$ cat config.mk
export PLATFORM = asap7
export DESIGN_NAME = tsm_xor_scheduler
export DESIGN_NICKNAME = d
export VERILOG_FILES = /design/src/rtl/tsm_xor_scheduler.sv
export SDC_FILE = /design/constraint.sdc
export NUM_CORES = 1
export LEC_CHECK = 0
export ABC_AREA = 1
export BUFFER_PORTS_ARGS = -buffer_cell BUFx2_ASAP7_75t_R
export CAP_MARGIN = 25
export CORE_ASPECT_RATIO = 0.8
export CORE_MARGIN = 1.2
export CORE_UTILIZATION = 35
export CORNER = BC
export DETAILED_ROUTE_END_ITERATION = 7
export GPL_TIMING_DRIVEN = 1
export MAX_ROUTING_LAYER = M5
export PLACE_DENSITY = 0.69
export SLEW_MARGIN = 20
export SYNTH_ARGS = -nofsm -noshare
export SYNTH_HDL_FRONTEND = slang
export SYNTH_SLANG_ARGS = --single-unit
$ cat constraint.sdc
# times in ps, capacitances in fF
create_clock -name clk -period 160 [get_ports clk]
set_input_delay 32 -clock clk [delete_from_list [all_inputs] [get_ports clk]]
set_output_delay 32 -clock clk [all_outputs]
set_load 2 [all_outputs]
$ cat src/rtl/tsm_xor_scheduler.sv
// tsm_xor_scheduler
// Time-shares one WIDTH-bit XOR unit across the SHARES shares of two masked
// operands. The XOR unit sees one share index per slot, and zero-precharge gap
// cycles separate slots. Each result share is returned on a valid/ready stream
// together with its index and a last flag.
module tsm_xor_scheduler #(
    parameter int WIDTH  = 8,
    parameter int SHARES = 2,
    parameter int GAP    = 1,
    localparam int IDXW  = (SHARES > 1) ? $clog2(SHARES) : 1
) (
    input  logic                    clk,
    input  logic                    rst_n,
    input  logic                    in_valid,
    output logic                    in_ready,
    input  logic [SHARES*WIDTH-1:0] a_shares,
    input  logic [SHARES*WIDTH-1:0] b_shares,
    output logic [WIDTH-1:0]        xor_a,
    output logic [WIDTH-1:0]        xor_b,
    input  logic [WIDTH-1:0]        xor_y,
    output logic                    out_valid,
    input  logic                    out_ready,
    output logic [WIDTH-1:0]        out_share,
    output logic [IDXW-1:0]         out_idx,
    output logic                    out_last,
    output logic                    busy
);

    typedef enum logic [1:0] {
        S_IDLE,
        S_ISSUE,
        S_HOLD,
        S_GAP
    } state_t;

    localparam logic [IDXW-1:0] LAST_IDX = IDXW'(SHARES - 1);
    // Gap counter preset: counts down to 0 on the final gap cycle.
    localparam logic [1:0]      GAP_INIT = 2'((GAP > 0) ? GAP - 1 : 0);

    state_t            state;
    logic [IDXW-1:0]   idx;
    logic [IDXW-1:0]   idx_next;
    logic [1:0]        gap_cnt;
    logic              is_last;

    // Share registers: hold the not-yet-issued shares of the current pair.
    logic [WIDTH-1:0]  a_reg [SHARES];
    logic [WIDTH-1:0]  b_reg [SHARES];

    assign idx_next = idx + IDXW'(1);
    assign is_last  = (idx == LAST_IDX);

    // Handshake and status flags are decoded straight from the state register.
    assign in_ready = (state == S_IDLE);
    assign busy     = (state != S_IDLE);

    // Slot sequencer: operand issue, result capture, precharge gaps, zeroization.
    // NOTE: every sequential assignment is non-blocking so all registers update
    // from the same pre-edge values, regardless of statement order.
    always_ff @(posedge clk) begin
        if (!rst_n) begin
            state     <= S_IDLE;
            idx       <= '0;
            gap_cnt   <= '0;
            xor_a     <= '0;
            xor_b     <= '0;
            out_share <= '0;
            out_idx   <= '0;
            out_valid <= 1'b0;
            out_last  <= 1'b0;
            // NOTE: the share array is reset explicitly (not left to power-up)
            // because an aborted transaction must not leave secret shares behind.
            for (int i = 0; i < SHARES; i++) begin
                a_reg[i] <= '0;
                b_reg[i] <= '0;
            end
        end else begin
            case (state)
                S_IDLE: begin
                    if (in_valid) begin
                        for (int i = 0; i < SHARES; i++) begin
                            a_reg[i] <= a_shares[i*WIDTH +: WIDTH];
                            b_reg[i] <= b_shares[i*WIDTH +: WIDTH];
                        end
                        // Share 0 goes onto the XOR unit on entry to ISSUE.
                        xor_a <= a_shares[WIDTH-1:0];
                        xor_b <= b_shares[WIDTH-1:0];
                        idx   <= '0;
                        state <= S_ISSUE;
                    end
                end

                S_ISSUE: begin
                    out_share <= xor_y;
                    out_idx   <= idx;
                    out_last  <= is_last;
                    out_valid <= 1'b1;
                    // The consumed shares are wiped as soon as they are used.
                    a_reg[idx] <= '0;
                    b_reg[idx] <= '0;
                    // With gaps configured, precharge starts right away. With no
                    // gaps the operands stay put until the next share replaces
                    // them, except after the final share.
                    if ((GAP != 0) || is_last) begin
                        xor_a <= '0;
                        xor_b <= '0;
                    end
                    state <= S_HOLD;
                end

                S_HOLD: begin
                    if (out_ready) begin
                        out_valid <= 1'b0;
                        out_last  <= 1'b0;
                        if (is_last) begin
                            idx   <= '0;
                            state <= S_IDLE;
                        end else if (GAP == 0) begin
                            xor_a <= a_reg[idx_next];
                            xor_b <= b_reg[idx_next];
                            idx   <= idx_next;
                            state <= S_ISSUE;
                        end else begin
                            gap_cnt <= GAP_INIT;
                            state   <= S_GAP;
                        end
                    end
                end

                S_GAP: begin
                    if (gap_cnt == 2'd0) begin
                        xor_a <= a_reg[idx_next];
                        xor_b <= b_reg[idx_next];
                        idx   <= idx_next;
                        state <= S_ISSUE;
                    end else begin
                        gap_cnt <= gap_cnt - 2'd1;
                    end
                end

                default: begin
                    state <= S_IDLE;
                end
            endcase
        end
    end

endmodule

$ cat asap7_excerpts/config.mk
# From asap7/config.mk (excerpt)
# The design's config.mk overrides what is set with ?=.
export DONT_USE_CELLS          = *x1p*_ASAP7* *xp*_ASAP7*
export DONT_USE_CELLS          += SDF* ICG*
export IO_PLACER_H             ?= M4
export IO_PLACER_V             ?= M5
export MIN_ROUTING_LAYER       ?= M2
export MIN_CLK_ROUTING_LAYER   ?= M4
export MAX_ROUTING_LAYER       ?= M7
$ cat asap7_excerpts/tech.lef
# From asap7/lef/asap7_tech_1x_201209.lef (excerpt)
LAYER M2
  TYPE ROUTING ;
  DIRECTION HORIZONTAL ;
  WIDTH 0.018 ;
  PITCH 0.045 0.036 ;
END M2
LAYER M3
  TYPE ROUTING ;
  DIRECTION VERTICAL ;
  PITCH 0.036 ;
  WIDTH 0.018 ;
END M3
LAYER M4
  TYPE ROUTING ;
  DIRECTION HORIZONTAL ;
  PITCH 0.048 ;
  WIDTH 0.024 ;
END M4
LAYER M5
  TYPE ROUTING ;
  DIRECTION VERTICAL ;
  PITCH 0.048 ;
  WIDTH 0.024 ;
END M5
LAYER M6
  TYPE ROUTING ;
  DIRECTION HORIZONTAL ;
  PITCH 0.064 ;
  WIDTH 0.032 ;
END M6
LAYER M7
  TYPE ROUTING ;
  DIRECTION VERTICAL ;
  PITCH 0.064 ;
  WIDTH 0.032 ;
  TYPE ROUTING ;
  DIRECTION VERTICAL ;
END M7
# From asap7/lef/asap7sc7p5t_28_R_1x_220121a.lef (excerpt)
SITE asap7sc7p5t
  CLASS CORE ;
  SIZE 0.054 BY 0.270 ;
END asap7sc7p5t
$ cat asap7_excerpts/setRC.tcl
# From asap7/setRC.tcl (excerpt)
# kohm/um and fF/um, for estimates until the routed wires are extracted.
set_layer_rc -layer M2 -resistance 4.62311E-02 -capacitance 1.84542E-01
set_layer_rc -layer M3 -resistance 3.63251E-02 -capacitance 1.53955E-01
set_layer_rc -layer M4 -resistance 2.03083E-02 -capacitance 1.89434E-01
set_layer_rc -layer M5 -resistance 1.93005E-02 -capacitance 1.71593E-01
set_layer_rc -layer M6 -resistance 1.18619E-02 -capacitance 1.76146E-01
set_layer_rc -layer M7 -resistance 1.25311E-02 -capacitance 1.47030E-01
set_wire_rc -signal -resistance 3.23151E-02 -capacitance 1.73323E-01
set_wire_rc -clock -resistance 5.13971E-02 -capacitance 1.44549E-01
$ cat asap7_excerpts/cells.lib
/* Parts of the Liberty data used for synthesis and timing (excerpt, values as in the source). It
   holds, for a selection of cell families, the type with the most instances after synthesis of run
   1. It also covers part of the worst setup path after layout of run 1. Delay tables are given for
   some arcs of that path. The other tables are samples, cut to their first index points. Units and
   nominal conditions, the same in each file, are given once. Everything else is left out. */
/* asap7/lib/NLDM/asap7sc7p5t_AO_RVT_FF_nldm_211120.lib.gz */
library (asap7sc7p5t_AO_RVT_FF_nldm_211120) {
  delay_model : table_lookup;
  capacitive_load_unit (1,ff);
  leakage_power_unit : "1pW";
  time_unit : "1ps";
  voltage_unit : "1V";
  nom_temperature : 0;
  nom_voltage : 0.77;
  operating_conditions (PVT_0P77V_0C) {
    process : 1;
    temperature : 0;
    voltage : 0.77;
  }
  cell (AOI21x1_ASAP7_75t_R) {
    area : 0.11664;
    leakage_power () {
      value : 80.7926;
    }
    pin (Y) {
      direction : output;
      function : "(!A1 * !B) + (!A2 * !B)";
    }
    pin (A1) {
      direction : input;
      capacitance : 1.23979;
    }
    pin (A2) {
      direction : input;
      capacitance : 1.08977;
    }
    pin (B) {
      direction : input;
      capacitance : 1.24162;
    }
  }
}
/* asap7/lib/NLDM/asap7sc7p5t_INVBUF_RVT_FF_nldm_220122.lib.gz */
library (asap7sc7p5t_INVBUF_RVT_FF_nldm_211120) {
  lu_table_template (delay_template_7x7_x1) {
    variable_1 : input_net_transition;
    variable_2 : total_output_net_capacitance;
  }
  cell (BUFx6f_ASAP7_75t_R) {
    area : 0.1458;
    pin (Y) {
      direction : output;
      function : "A";
      timing () {
        related_pin : "A";
        timing_sense : positive_unate;
        timing_type : combinational;
        cell_fall (delay_template_7x7_x1) {
          index_1 ("5, 10, 20, 40, 80, 160, 320");
          index_2 ("2.88, 5.76, 11.52, 23.04, 46.08, 92.16, 184.32");
          values ( \
            "11.6621, 13.293, 16.0337, 20.8956, 30.1405, 48.369, 84.7359", \
            "13.3651, 14.9841, 17.745, 22.5971, 31.841, 50.0699, 86.4332", \
            "16.4406, 18.0847, 20.795, 25.6444, 34.9128, 53.1437, 89.5148", \
            "20.8547, 22.59, 25.426, 30.38, 39.6808, 57.9089, 94.2168", \
            "27.0463, 28.9333, 31.9833, 37.1106, 46.4456, 64.7215, 101.006", \
            "35.7222, 37.8226, 41.1084, 46.4533, 55.8543, 74.0139, 110.301", \
            "48.2373, 50.5824, 54.2681, 60.1279, 69.7688, 87.9994, 124.265" \
          );
        }
      }
    }
    pin (A) {
      direction : input;
      capacitance : 1.33316;
    }
  }
  cell (INVx1_ASAP7_75t_R) {
    area : 0.04374;
    leakage_power () {
      value : 32.6162;
    }
    pin (Y) {
      direction : output;
      function : "!A";
    }
    pin (A) {
      direction : input;
      capacitance : 0.683716;
    }
  }
}
/* asap7/lib/NLDM/asap7sc7p5t_SIMPLE_RVT_FF_nldm_211120.lib.gz */
library (asap7sc7p5t_SIMPLE_RVT_FF_nldm_250407) {
  lu_table_template (delay_template_7x7) {
    variable_1 : input_net_transition;
    variable_2 : total_output_net_capacitance;
  }
  power_lut_template (power_template_7x7) {
    variable_1 : input_transition_time;
    variable_2 : total_output_net_capacitance;
  }
  cell (AND2x4_ASAP7_75t_R) {
    area : 0.1458;
    pin (Y) {
      direction : output;
      function : "(A * B)";
      timing () {
        related_pin : "B";
        timing_sense : positive_unate;
        timing_type : combinational;
        cell_rise (delay_template_7x7) {
          index_1 ("5, 10, 20, 40, 80, 160, 320");
          index_2 ("2.88, 5.76, 11.52, 23.04, 46.08, 92.16, 184.32");
          values ( \
            "14.0492, 16.5452, 20.8609, 28.7808, 44.1583, 74.7182, 135.736", \
            "15.5063, 17.9984, 22.314, 30.2444, 45.6274, 76.1916, 137.231", \
            "18.0845, 20.5913, 24.9055, 32.8447, 48.2361, 78.8027, 139.829", \
            "21.4356, 23.9774, 28.3677, 36.4382, 51.8432, 82.4045, 143.436", \
            "25.8018, 28.368, 32.7724, 40.7737, 56.2754, 86.9663, 148", \
            "31.0228, 33.8, 38.2879, 46.2863, 61.7711, 92.3017, 153.415", \
            "36.722, 39.8837, 44.7788, 52.8986, 68.2832, 98.8478, 159.849" \
          );
        }
      }
    }
    pin (A) {
      direction : input;
      capacitance : 1.12829;
    }
    pin (B) {
      direction : input;
      capacitance : 1.0873;
    }
  }
  cell (NAND2x1_ASAP7_75t_R) {
    area : 0.08748;
    cell_leakage_power : 73.0228;
    leakage_power () {
      value : 73.0228;
    }
    pin (Y) {
      direction : output;
      function : "(!A) + (!B)";
      internal_power () {
        related_pin : "B";
        rise_power (power_template_7x7) {
          index_1 ("5, 10, 20");
          index_2 ("0.72, 1.44, 2.88");
          values ( \
            "0.258992, 0.283162, 0.305277", \
            "0.236216, 0.257186, 0.281577", \
            "0.228164, 0.240709, 0.257539" \
          );
        }
      }
    }
    pin (A) {
      direction : input;
      capacitance : 1.07898;
    }
    pin (B) {
      direction : input;
      capacitance : 1.08055;
    }
  }
  cell (NOR2x1_ASAP7_75t_R) {
    area : 0.08748;
    cell_leakage_power : 45.8729;
    leakage_power () {
      value : 45.8729;
    }
    pin (Y) {
      direction : output;
      function : "(!A * !B)";
    }
    pin (A) {
      direction : input;
      capacitance : 1.08944;
    }
    pin (B) {
      direction : input;
      capacitance : 1.10419;
    }
  }
}
/* asap7/lib/NLDM/asap7sc7p5t_SEQ_RVT_FF_nldm_220123.lib */
library (asap7sc7p5t_SEQ_RVT_FF_nldm_220123) {
  power_lut_template (passive_power_template_7x1) {
    variable_1 : input_transition_time;
  }
  cell (DFFHQNx1_ASAP7_75t_R) {
    area : 0.2916;
    leakage_power () {
      value : 150.698;
    }
    pin (QN) {
      direction : output;
      function : "IQN";
    }
    pin (CLK) {
      direction : input;
      capacitance : 0.52201;
      internal_power () {
        when : "(!D * !QN)";
        fall_power (passive_power_template_7x1) {
          index_1 ("5, 10");
          values ( \
            "0.729938, 0.724046" \
          );
        }
      }
    }
    pin (D) {
      direction : input;
      capacitance : 0.62135;
    }
    ff (IQN,IQNN) {
      clocked_on : "CLK";
      next_state : "!D";
    }
  }
}
After elaboration in Yosys (flattened, before gate mapping)
Memories as Yosys holds them, arrays and structs flattened.
Index checks and enable logic that the tools add are counted.
{ "word_totals": {"reg_bits": 32, "ram_bits": 32, "input_bits": 44, "out_inout_bits": 29, "wordCells": 78, "memories": 2} }
{ "memory_table": {"columns": ["name", "depth", "word_bits", "read_ports", "rd_clocked_by_memory_dff", "write_ports", "line_no", "source"], "rows": [
  ["a_reg", 2, 8, 1, 0, 2, "47", "logic [WIDTH-1:0] a_reg [SHARES];"],
  ["b_reg", 2, 8, 1, 0, 2, "48", "logic [WIDTH-1:0] b_reg [SHARES];"]
]} }
{ "op_classes": {"n_addsub": 2, "eq_ne": 8, "n_mux": 39, "bitwise_logic": 4, "n_reduce_logical": 14} }
{ "ops": {"columns": ["cell", "count"], "rows": [
  ["two-way mux 8 bit", 10],
  ["case mux 8 bit (3 select lines)", 2],
  ["OR reduction 8 bit", 2],
  ["two-way mux 1 bit", 15],
  ["two-way mux 2 bit", 7],
  ["!= test 2 bit (second input constant)", 5],
  ["case mux 2 bit (4 select lines)", 1],
  ["AND reduction 4 bit", 2],
  ["AND reduction 3 bit", 2],
  ["nonzero test 2 bit", 3],
  ["nonzero test 3 bit", 2],
  ["== test 2 bit (second input constant)", 2],
  ["logical NOT 2 bit", 2],
  ["bitwise OR 1 bit", 4],
  ["case mux 1 bit (2 select lines)", 2],
  ["case mux 2 bit (2 select lines)", 1],
  ["case mux 1 bit (3 select lines)", 1],
  ["== test 2 x 1 -> 1 bit (second input constant)", 1],
  ["AND reduction 2 bit", 1],
  ["subtractor 2 x 1 -> 2 bit (second input constant)", 1],
  ["adder 1 bit (second input constant)", 1]
]} }

Logic depth before layout (Yosys ltp)
Gate-level depths: netlist of run 1.
{ "logic_depth": {"depth_word": 6, "depth_mapped": 8, "ltp_nobuf": 6} }

Least setup slack after synthesis of run 1
Ideal clock, no wire load.
{ "synth_path": {"path_type": "register -> register", "from": "register gap_cnt[0]", "to": "register xor_a[0]", "setup_ps": 15.3, "t_arrival_ps": 144.0, "path_slack_ps": 0.8, "path_stages_with_launch": 7, "period_less_slack_ps": 159.2, "path_cell_list": "DFFHQNx1 > NAND2x1 > OAI21x1 > NAND2x1 > BUFx3 > NOR2x1 > NOR2x1"} }
{ "synth_between": {"elab_chain_len": 3} }
{ "synth_lines": {"columns": ["element", "line_no", "source"], "rows": [
  ["start, declared", "43", "logic [1:0] gap_cnt;"],
  ["start signal, assigned", "137", "gap_cnt <= gap_cnt - 2'd1;"],
  ["logical NOT 2 bit", "131", "if (gap_cnt == 2'd0) begin"],
  ["!= test 2 bit (no line)", null, null],
  ["AND reduction 3 bit (no line)", null, null],
  ["end signal, assigned", "86", "xor_a <= a_shares[WIDTH-1:0];"],
  ["end signal, assigned", "119", "xor_a <= a_reg[idx_next];"],
  ["end signal, assigned", "132", "xor_a <= a_reg[idx_next];"],
  ["end, declared", "18", "output logic [WIDTH-1:0] xor_a,"]
]} }
Every way passes these cells.
A chain may end at the register's enable or synchronous reset.

Worst setup path in the final report of run 1
{ "layout_path": {"from": "register state[0]", "to": "output busy"} }
{ "layout_between": {"elab_chain_len": 1} }
{ "layout_lines": {"columns": ["element", "line_no", "source"], "rows": [
  ["start, declared", "40", "state_t state;"],
  ["start signal, assigned", "62", "state <= S_IDLE;"],
  ["start signal, assigned", "89", "state <= S_ISSUE;"],
  ["start signal, assigned", "108", "state <= S_HOLD;"],
  ["nonzero test 2 bit", "55", "assign busy = (state != S_IDLE);"],
  ["end, declared", "26", "output logic busy"]
]} }
Every way passes these cells.

Use of the excerpt's cells after synthesis of run 1
{ "synth_cell_usage": {"columns": ["cell_type", "count", "area_um2"], "rows": [
  ["NAND2x1", 92, 8.048],
  ["INVx1", 67, 2.931],
  ["DFFHQNx1", 64, 18.662],
  ["NOR2x1", 51, 4.461],
  ["AOI21x1", 38, 4.432],
  ["BUFx6f", 8, 1.166],
  ["AND2x4", 1, 0.146],
  ["types not in the excerpt (13)", 111, 11.810],
  ["total", 432, 51.657]
]} }

Cell delays on the worst setup path of the routed design of run 1
With extracted wires. A load is pins plus wire; the timer also models wire resistance, so a delay can differ from the table's value at that load.
{ "layout_launch": {"path_type": "register -> output", "launch_clk_at_ps": 46.2} }
{ "layout_path_arcs": {"columns": ["cell_type", "pins", "edges", "wire_delay_in_ps", "in_slew_ps", "output_load_fF", "arc_delay_ps", "t_out_ps"], "rows": [
  ["DFFHQNx1", "CLK to QN", "rise to rise", 0.0, 15.3, 2.17, 42.7, 88.9],
  ["BUFx6f", "A to Y", "rise to rise", 0.2, 22.0, 2.00, 15.1, 104.1],
  ["AND2x4", "B to Y", "rise to rise", 0.2, 5.8, 4.35, 15.2, 119.6],
  ["INVx4", "A to Y", "rise to fall", 0.8, 11.2, 2.69, 5.5, 125.9],
  ["BUFx6f", "A to Y", "fall to fall", 0.5, 6.8, 2.41, 12.0, 138.4]
]} }
{ "layout_capture": {"t_arrival_ps": 138.6, "required_ps": 128.0, "path_slack_ps": -10.6} }

==> impl_metrics.tcl, run 1 <==
set metrics [dict create \
    grt_pass1_vias 3511 \
    max_cap_violations 0 \
    syn_inst 432 \
    rows 39 \
    core_area_um2 142.2 \
    cts_sinks 64 \
    min_path_type "input pin to register" \
    die_y_um 13.27 \
    cp-end-kind "output pin" \
    drt_pre_antenna_iters 3 \
    root_buffer "BUFx4" \
    path_clk_slew_ps 16 \
    worst_hold_slack_ps 2.629 \
    synth_area_um2 51.66 \
    pin_count 73 \
    hpwl_um 807.2 \
    yosysWarnings 1 \
    async_flop_share 0 \
    ys_ff_latch 64 \
    drcViolationCount 0 \
    rsz0062_at_grt "true" \
    dieArea_um2 212.0 \
    arrival_ps 139 \
    yosysTopAreaCell "DFFHQNx1" \
    skew_ps 2.709 \
    ant_nets 0 \
    cts_buffers 9 \
    post-route-period-util 1.066 \
    crit_fanout 3 \
    clock_latency_ps 46 \
    final-setup-viol-count 7 \
    vias 3634 \
    initial_core_util 0.3634 \
    fin_nets 596 \
    grt_overflow_total 0 \
    worst_pin_slew_ps 41.17 \
    fill_cells 702 \
    via_per_inst 5.741 \
    cts_tree "done" \
    antenna_cells 0 \
    routedWlPerCell_um 1.641 \
    clk_path_buf_depth 2 \
    violations "negative setup slack" \
    r2r_slack_ps -2 \
    power.total_mw 2.268 \
    yosysSeqAreaShare 0.3613 \
    drive_gt1_frac 0.3261 \
    die_x_um 15.98 \
    drv_slew 0 \
    design_area_um2 64.33 \
    finalHoldViolCount 0 \
    dp.cells 588 \
    htreeDepth 3 \
    drtIter0Drc 52 \
    pre_cts_slack_ps 1.099 \
    max_freq_mhz 5861 \
    gp_congestion 0.5889 \
    tns_ps -24.51 \
    area_growth_pct 24.53 \
    multi_input_area_um2 26.62 \
    track_usage 0.07995 \
    final_util 0.4525 \
    final_cell_count_no_fill 633 \
    required_ps 128 \
    io_buffers 72 \
    placed_area_um2 59.63 \
    layout_setup_ws_ps -10.62 \
    seq_area_um2 18.66 \
    worst_setup_path_start_kind "register" \
    wirelength_mm 1.039 \
    synthTopCellsByArea "DFFHQNx1 36%, NAND2x1 16%, NOR2x1 8.6%, AOI21x1 8.6%, OAI21x1 8.6%" \
    ys.flop_type "DFFHQNx1" \
    grt_max_degree 22 \
    power_density_nw_per_um2 35250 \
    final_cell_mix "97 x BUFx2, 91 x NAND2x1, 67 x INVx1" \
    final_common_cell "BUFx2" \
    yosysTopAreaCellShare 0.3613 \
    grt_pass1_wl_mm 1.678 \
    final.min_clock_period_ps 170.6 \
    status "complete, but fails checks" \
    synth_cell_type_count 20 \
    slew_headroom 0.8713 \
    syn_nets 476 \
    path_class "register to output pin" \
    p_leak_nw 40.17 \
    postSynthAreaPerCell_um2 0.1196 \
    vdd_ir_drop_max_v 0.007446 \
]
==> path summary, 6_finish.rpt <==
path                     from          end  cells after the start
setup / recovery     state[0]         busy                      4
hold / removal    a_shares[5]  a_reg[0][5]                      3
setup reg to reg     state[0]  a_reg[0][6]                      6
hold reg to reg      xor_a[3]     xor_a[3]                      2
==> report_power, final <==
group	total, mW	internal [mW]	switching (mW)	leakage [nW]
clock network	0.508	0.292	0.216	1.59
registers	0.825	0.781	0.0431	10.4
logic	0.936	0.413	0.522	28.2
==> metal layers <==
metal | GRT usage | routed length, um
M7 | - | 0
M6 | - | 0
M5 | 0.03070 | 62
M4 | 0.02239 | 73
M3 | 0.1002 | 430
M2 | 0.1507 | 473
==> repair_timing <==
item	4_1_cts	5_1_grt
cloned	0	4
hold buffers	20	6
endpoints found under the hold margin	20	6
gates resized for setup	6	10
setup buffers	3	1
endpoints found under the setup margin	2	48
pin swaps	3	11
==> critical path: stages, from the launching register on <==
cell and delay (ps):
DFFHQNx1 43, BUFx6f 15, AND2x4 15, INVx4 6, BUFx6f 12
==> logic make-up (layout without fill, tap and decap cells) <==
kind of cell	Yosys count	in the layout	synth area share
and+or+nand+nor	157	157	0.2724
buffers and inverters	98	221	0.1270
AOI/OAI and AO/OA	113	113	0.2393
DFF	64	64	0.3613
==> synth_stat cells (4+ instances only) <==
library cell / n
OA21x2: 18
DFFHQNx1: 64
NOR2x1: 51
BUFx3: 8
BUFx6f: 8
INVx1: 67
AND2x2: 5
OAI21x1: 38
NAND2x1: 92
AO21x1: 19
BUFx2: 7
AND3x1: 4
AOI21x1: 38
==> final cells by class <==
class	count	share of cell area
inverters	70	0.04918
clock buffers	13	0.02833
well taps	78	0.03536
clock inverters	1	0.001133
repair buffers	137	0.1820
flip-flops and latches	64	0.2901
multi-input cells	270	0.4139
No activity file was read; power rests on OpenSTA's default activity.
==> run 2, diff against run 1 <==
--- a/config.mk
+++ b/config.mk
@@ -9,13 +9,15 @@
 export BUFFER_PORTS_ARGS = -buffer_cell BUFx2_ASAP7_75t_R
 export CAP_MARGIN = 25
 export CORE_ASPECT_RATIO = 0.8
-export CORE_MARGIN = 1.2
+export CORE_MARGIN = 1
 export CORE_UTILIZATION = 35
 export CORNER = BC
 export DETAILED_ROUTE_END_ITERATION = 7
 export GPL_TIMING_DRIVEN = 1
+export HOLD_SLACK_MARGIN = 3.0
 export MAX_ROUTING_LAYER = M5
 export PLACE_DENSITY = 0.69
+export REMOVE_ABC_BUFFERS = 1
 export SLEW_MARGIN = 20
 export SYNTH_ARGS = -nofsm -noshare
 export SYNTH_HDL_FRONTEND = slang
==> run 2 against run 1 <==
The flow still finishes with violations (negative setup slack); worst setup slack improved by 1.8 ps; clock power fell by 21%; sequential power barely moved; first-iteration DRC count fell by 37%; cell count rose by 0.63%; critical path type unchanged.
==> impl_metrics.tcl, run 2 (same netlist as run 1, synthesis figures left out) <==
set metrics [dict create \
    initial_core_util 0.3619 \
    design_area_um2 64.22 \
    slew_headroom 0.8694 \
    worstPathCellList "BUFx6f -> AND2x4 -> INVx4 -> BUFx6f" \
    final_common_cell "BUFx2" \
    area_growth_pct 24.33 \
    worst_setup_path_start_kind "register" \
    post-route-period-util 1.055 \
    worst-path-buf-inv 3 \
    final-setup-viol-count 23 \
    drive_gt1_frac 0.3399 \
    crit_start "state[0]" \
    max_cap_violations 0 \
    status "complete, but fails checks" \
    grt_overflow_total 0 \
    cts_buffers 9 \
    worst_pin_slew_ps 41.80 \
    clock_latency_ps 46 \
    r2r_end "xor_a[1]" \
    cts_tree "done" \
    vdd_ir_drop_max_v 0.007438 \
    antenna_cells 0 \
    die_x_um 15.58 \
    slowest_stage "DFFHQNx1" \
    crit_top_cell "BUFx6f" \
    cp-end-kind "output pin" \
    die_y_um 12.87 \
    vias 3683 \
    drv_slew 0 \
    placed_area_um2 59.69 \
    r2r_start "state[1]" \
    final.min_clock_period_ps 168.8 \
    clk_path_buf_depth 2 \
    layout_setup_ws_ps -8.793 \
    rsz0062_at_grt "true" \
    core_area_um2 142.7 \
    swShare 0.3576 \
    drt_pre_antenna_iters 3 \
    grt_max_degree 22 \
    pwr-share-seq 0.380 \
    reg2regPathDepth 8 \
    grt_pass1_vias 3745 \
    gp_congestion 0.5719 \
    power_density_nw_per_um2 33760 \
    crit_fanout 3 \
    htreeDepth 3 \
    cts_sinks 64 \
    wirelength_mm 1.029 \
    min_path_type "input pin to register" \
    crit_path_max_incr_delay_ps 42 \
    p_sw_mw 0.7753 \
    path_class "register to output pin" \
    dieArea_um2 200.5 \
    pwr-share-comb 0.435 \
    grt_pass1_wl_mm 1.679 \
    fill_cells 721 \
    routedWlPerCell_um 1.615 \
    path_clk_slew_ps 15 \
    pin_count 73 \
    path_delay_family "flip-flops" \
    drtIter0Drc 33 \
    arrival_ps 137 \
    hpwl_um 776.4 \
    track_usage 0.08456 \
    required_ps 128 \
    r2r_slack_ps -5 \
    fin_nets 599 \
    final_cell_mix "105 x BUFx2, 91 x NAND2x1, 65 x INVx1" \
    io_buffers 72 \
    violations "negative setup slack" \
    tns_ps -82.62 \
    root_buffer "BUFx4" \
    via_per_inst 5.782 \
    crit_cells 4 \
    crit_end "busy" \
    p_leak_nw 39.93 \
    max_freq_mhz 5924 \
    internal_power_mw 1.393 \
    ant_nets 0 \
    rows 39 \
    drcViolationCount 0 \
    skew_ps 2.599 \
    finalHoldViolCount 0 \
    power_frac_clock 0.185 \
]
## run 2: cell types whose count changed in the layout (fill, tap and decap cells not counted), sizes merged
cell	change
BUF	+5
INV	-1
## run 2: worst min-delay path by stage
stage                        to  slack [ps]        start  cells past startpoint
finish              b_reg[0][5]           4  b_shares[5]                      3
global route        a_reg[0][3]           3  a_shares[3]                      3
CTS                 b_reg[0][2]           3  b_shares[2]                      3
detailed placement     xor_a[6]          45     xor_a[6]                      2
global placement       xor_a[4]          45     xor_a[4]                      2
floorplan              state[0]          31        rst_n                      2
## run 2: timing repair
item / in CTS / in global routing
gates cloned: 0 / 2
pin swaps: 1 / 1
gates resized for setup: 3 / 14
setup buffers: 2 / 1
hold buffers: 28 / 2
hold endpoints to repair: 28 / 2
setup endpoints to repair: 2 / 49
## run 2: power by group through the flow
stage / clock network [mW] / registers [mW] / logic [mW]
2_1_floorplan: 0 / 0.879 / 0.591
3_3_place_gp: 0 / 0.846 / 0.876
3_5_place_dp: 0 / 0.847 / 0.883
4_1_cts: 0.405 / 0.826 / 0.909
5_1_grt: 0.422 / 0.830 / 0.989
6_report: 0.401 / 0.825 / 0.943
## run 2: metrics by stage
step	utilization	total power, mW	worst slack (ps)	hold WS [ps]	cells
2_1_floorplan	-	1.470	-126.7	31.07	404
3_3_place_gp	0.4182	1.722	2.024	45.32	588
3_5_place_dp	0.4182	1.730	0.7522	45.18	588
4_1_cts	0.4439	2.140	-9.826	3.109	632
5_1_grt	0.4500	2.242	-12.74	3.246	637
6_report	0.4500	2.168	-8.793	3.678	637
## run 2: worst min-delay path, stage by stage
cell,delay (ps)
BUFx2,12
NAND2x1,9
AOI21x1,7
## run 2: per-layer routing
layer,GRT usage,wire [um]
M4,0.02483,80
M6,-,0
M3,0.1241,468
M2,0.1509,444
M5,0.01758,35
M7,-,0
## run 2: area by class of cell
class / count / area (um2) / share of cell area
clock buffer: 15 / 1.443 / 0.02247
inverter: 70 / 3.193 / 0.04972
multi-input combinational: 270 / 26.71 / 0.4159
sequential: 64 / 18.66 / 0.2906
tap: 78 / 2.274 / 0.03541
timing repair buffer: 140 / 11.94 / 0.1859
==> run 3, diff against run 2 <==
--- a/config.mk
+++ b/config.mk
@@ -8,10 +8,10 @@
 export ABC_AREA = 1
 export BUFFER_PORTS_ARGS = -buffer_cell BUFx2_ASAP7_75t_R
 export CAP_MARGIN = 25
-export CORE_ASPECT_RATIO = 0.8
 export CORE_MARGIN = 1
 export CORE_UTILIZATION = 35
 export CORNER = BC
+export CTS_CLUSTER_DIAMETER = 15
 export DETAILED_ROUTE_END_ITERATION = 7
 export GPL_TIMING_DRIVEN = 1
 export HOLD_SLACK_MARGIN = 3.0
==> run 3 against run 2 <==
The run still ends with negative setup slack unresolved; flip-flop and latch count unchanged; global-route usage up 0.82 points; clock skew up 0.13 ps; sequential share of layout area down 1.2 points; first-iteration DRC count up 48%; cell count up 4.2%; register-to-register slack worse by 2 ps; critical path type unchanged; largest power group unchanged.
==> impl_metrics.tcl, run 3 (same netlist as run 1, synthesis figures left out) <==
set metrics [dict create \
    crit_fanout 4 \
    path_clk_slew_ps 15 \
    power_density_nw_per_um2 33780 \
    violations "negative setup slack" \
    reg2regPathDepth 7 \
    antenna_cells 0 \
    track_usage 0.09275 \
    pin_count 73 \
    rows 44 \
    vias 3799 \
    drtIter0Drc 49 \
    core_area_um2 143.7 \
    required_ps 128 \
    final_common_cell "BUFx2" \
    min_path_type "input pin to register" \
    area_growth_pct 29.86 \
    worst_pin_slew_ps 46.47 \
    final.min_clock_period_ps 167.9 \
    grt_pass1_wl_mm 1.782 \
    p_leak_nw 42.41 \
    r2r_slack_ps -7 \
    grt_max_degree 23 \
    rsz0062_at_grt "true" \
    hpwl_um 781.6 \
    tns_ps -164.2 \
    max_freq_mhz 5957 \
    final-setup-viol-count 49 \
    path_class "register to output pin" \
    status "complete, but fails checks" \
    worst_setup_path_start_kind "register" \
    post-route-period-util 1.049 \
    cts_sinks 64 \
    htreeDepth 3 \
    drt_pre_antenna_iters 4 \
    arrival_ps 136 \
    drive_gt1_frac 0.3889 \
    die_y_um 14.15 \
    grt_overflow_total 0 \
    hold_path.startpoint "b_shares[5]" \
    final_cell_count_no_fill 664 \
    r2r_start "state[0]" \
    clk_path_buf_depth 2 \
    ant_nets 0 \
    cts_tree "done" \
    finalHoldViolCount 0 \
    routed-wl-m3_um 499 \
    final_cell_mix "111 x BUFx2, 74 x NAND2x1, 65 x INVx1" \
    skew_ps 2.730 \
    drcViolationCount 0 \
    worstPathCellList "BUFx6f -> AND2x4 -> INVx4 -> BUFx6f" \
    m2Wirelength_um 445 \
    vdd_ir_drop_max_v 0.007521 \
    layout_setup_ws_ps -7.877 \
    max_cap_violations 0 \
    hold-path-endpoint "b_reg[0][5]" \
    gp_congestion 0.5954 \
    dieArea_um2 200.2 \
    slew_headroom 0.8548 \
    root_buffer "BUFx4" \
    cp-end-kind "output pin" \
    via_per_inst 5.721 \
    worst_hold_slack_ps 4.353 \
    clock_latency_ps 47 \
    grt_pass1_vias 3801 \
    initial_core_util 0.3595 \
    crit_path_max_incr_delay_ps 40 \
    slowest_stage "DFFHQNx1" \
    routedWlPerCell_um 1.651 \
    cts_buffers 9 \
    crit_top_cell "BUFx6f" \
    r2r_end "xor_a[3]" \
    routed.top_layer "M5" \
    power.total_mw 2.266 \
    drv_slew 0 \
    wirelength_mm 1.096 \
    fin_nets 616 \
    die_x_um 14.15 \
    hold_depth 3 \
    wl_m4_um 118 \
    io_buffers 72 \
    dp.cells 600 \
]
run 3: report_power, final:
part	switching, mW	leakage, nW	internal [mW]	total [mW]
Clock	0.219	1.23	0.220	0.439
Combinational	0.558	30.8	0.445	1.00
Sequential	0.0428	10.4	0.781	0.824
Total	0.820	42.4	1.45	2.27
run 3: cell type report:
| cell class | instances | area (um2) |
|---|---|---|
| Inverter | 70 | 3.193 |
| Clock inverter | 2 | 0.1458 |
| Multi-Input combinational cell | 270 | 27.70 |
| Tap cell | 88 | 2.566 |
| Clock buffer | 13 | 1.458 |
| Timing Repair Buffer | 157 | 13.36 |
| Fill cell | 729 | 76.62 |
| Sequential cell | 64 | 18.66 |
run 3: critical path, delay by kind of cell (launching register included):
family / cells / cell delay [ps]
buffers and inverters: 3 / 32
DFF: 1 / 40
and+or+nand+nor: 1 / 16
run 3: worst max-delay path by stage:
stage / start / end / slack, ps
after floorplan: state[0] / a_reg[0][0] / -127
after global placement: state[0] / idx / -2
after detailed placement: state[0] / idx / -5
after CTS: state[0] / busy / -8
after global routing: state[0] / busy / -12
final: state[0] / busy / -8
run 3: what timing repair did:
item / CTS / global route
setup buffers: 3 / 2
pin swaps: 3 / 4
hold endpoints to repair: 36 / 3
endpoints found under the setup margin: 7 / 64
gates resized for setup: 10 / 33
cloned: 3 / 2
hold buffers: 36 / 3
run 3: metrics by stage:
step           utilization  area [um2]  setup WS (ps)
2_1_floorplan            -       48.26         -126.7
3_3_place_gp        0.4178       60.04         -2.422
3_5_place_dp        0.4178       60.04         -5.058
4_1_cts             0.4530       65.10         -8.456
5_1_grt             0.4668       67.08         -11.72
6_report            0.4668       67.08         -7.877
run 3: metal layers:
| layer | vias up | track usage |
|---|---|---|
| M7 | - | - |
| M6 | 0 | - |
| M5 | 0 | 0.01850 |
| M4 | 41 | 0.03384 |
| M3 | 183 | 0.1321 |
| M2 | 1975 | 0.1649 |
| M1 | 1600 | - |
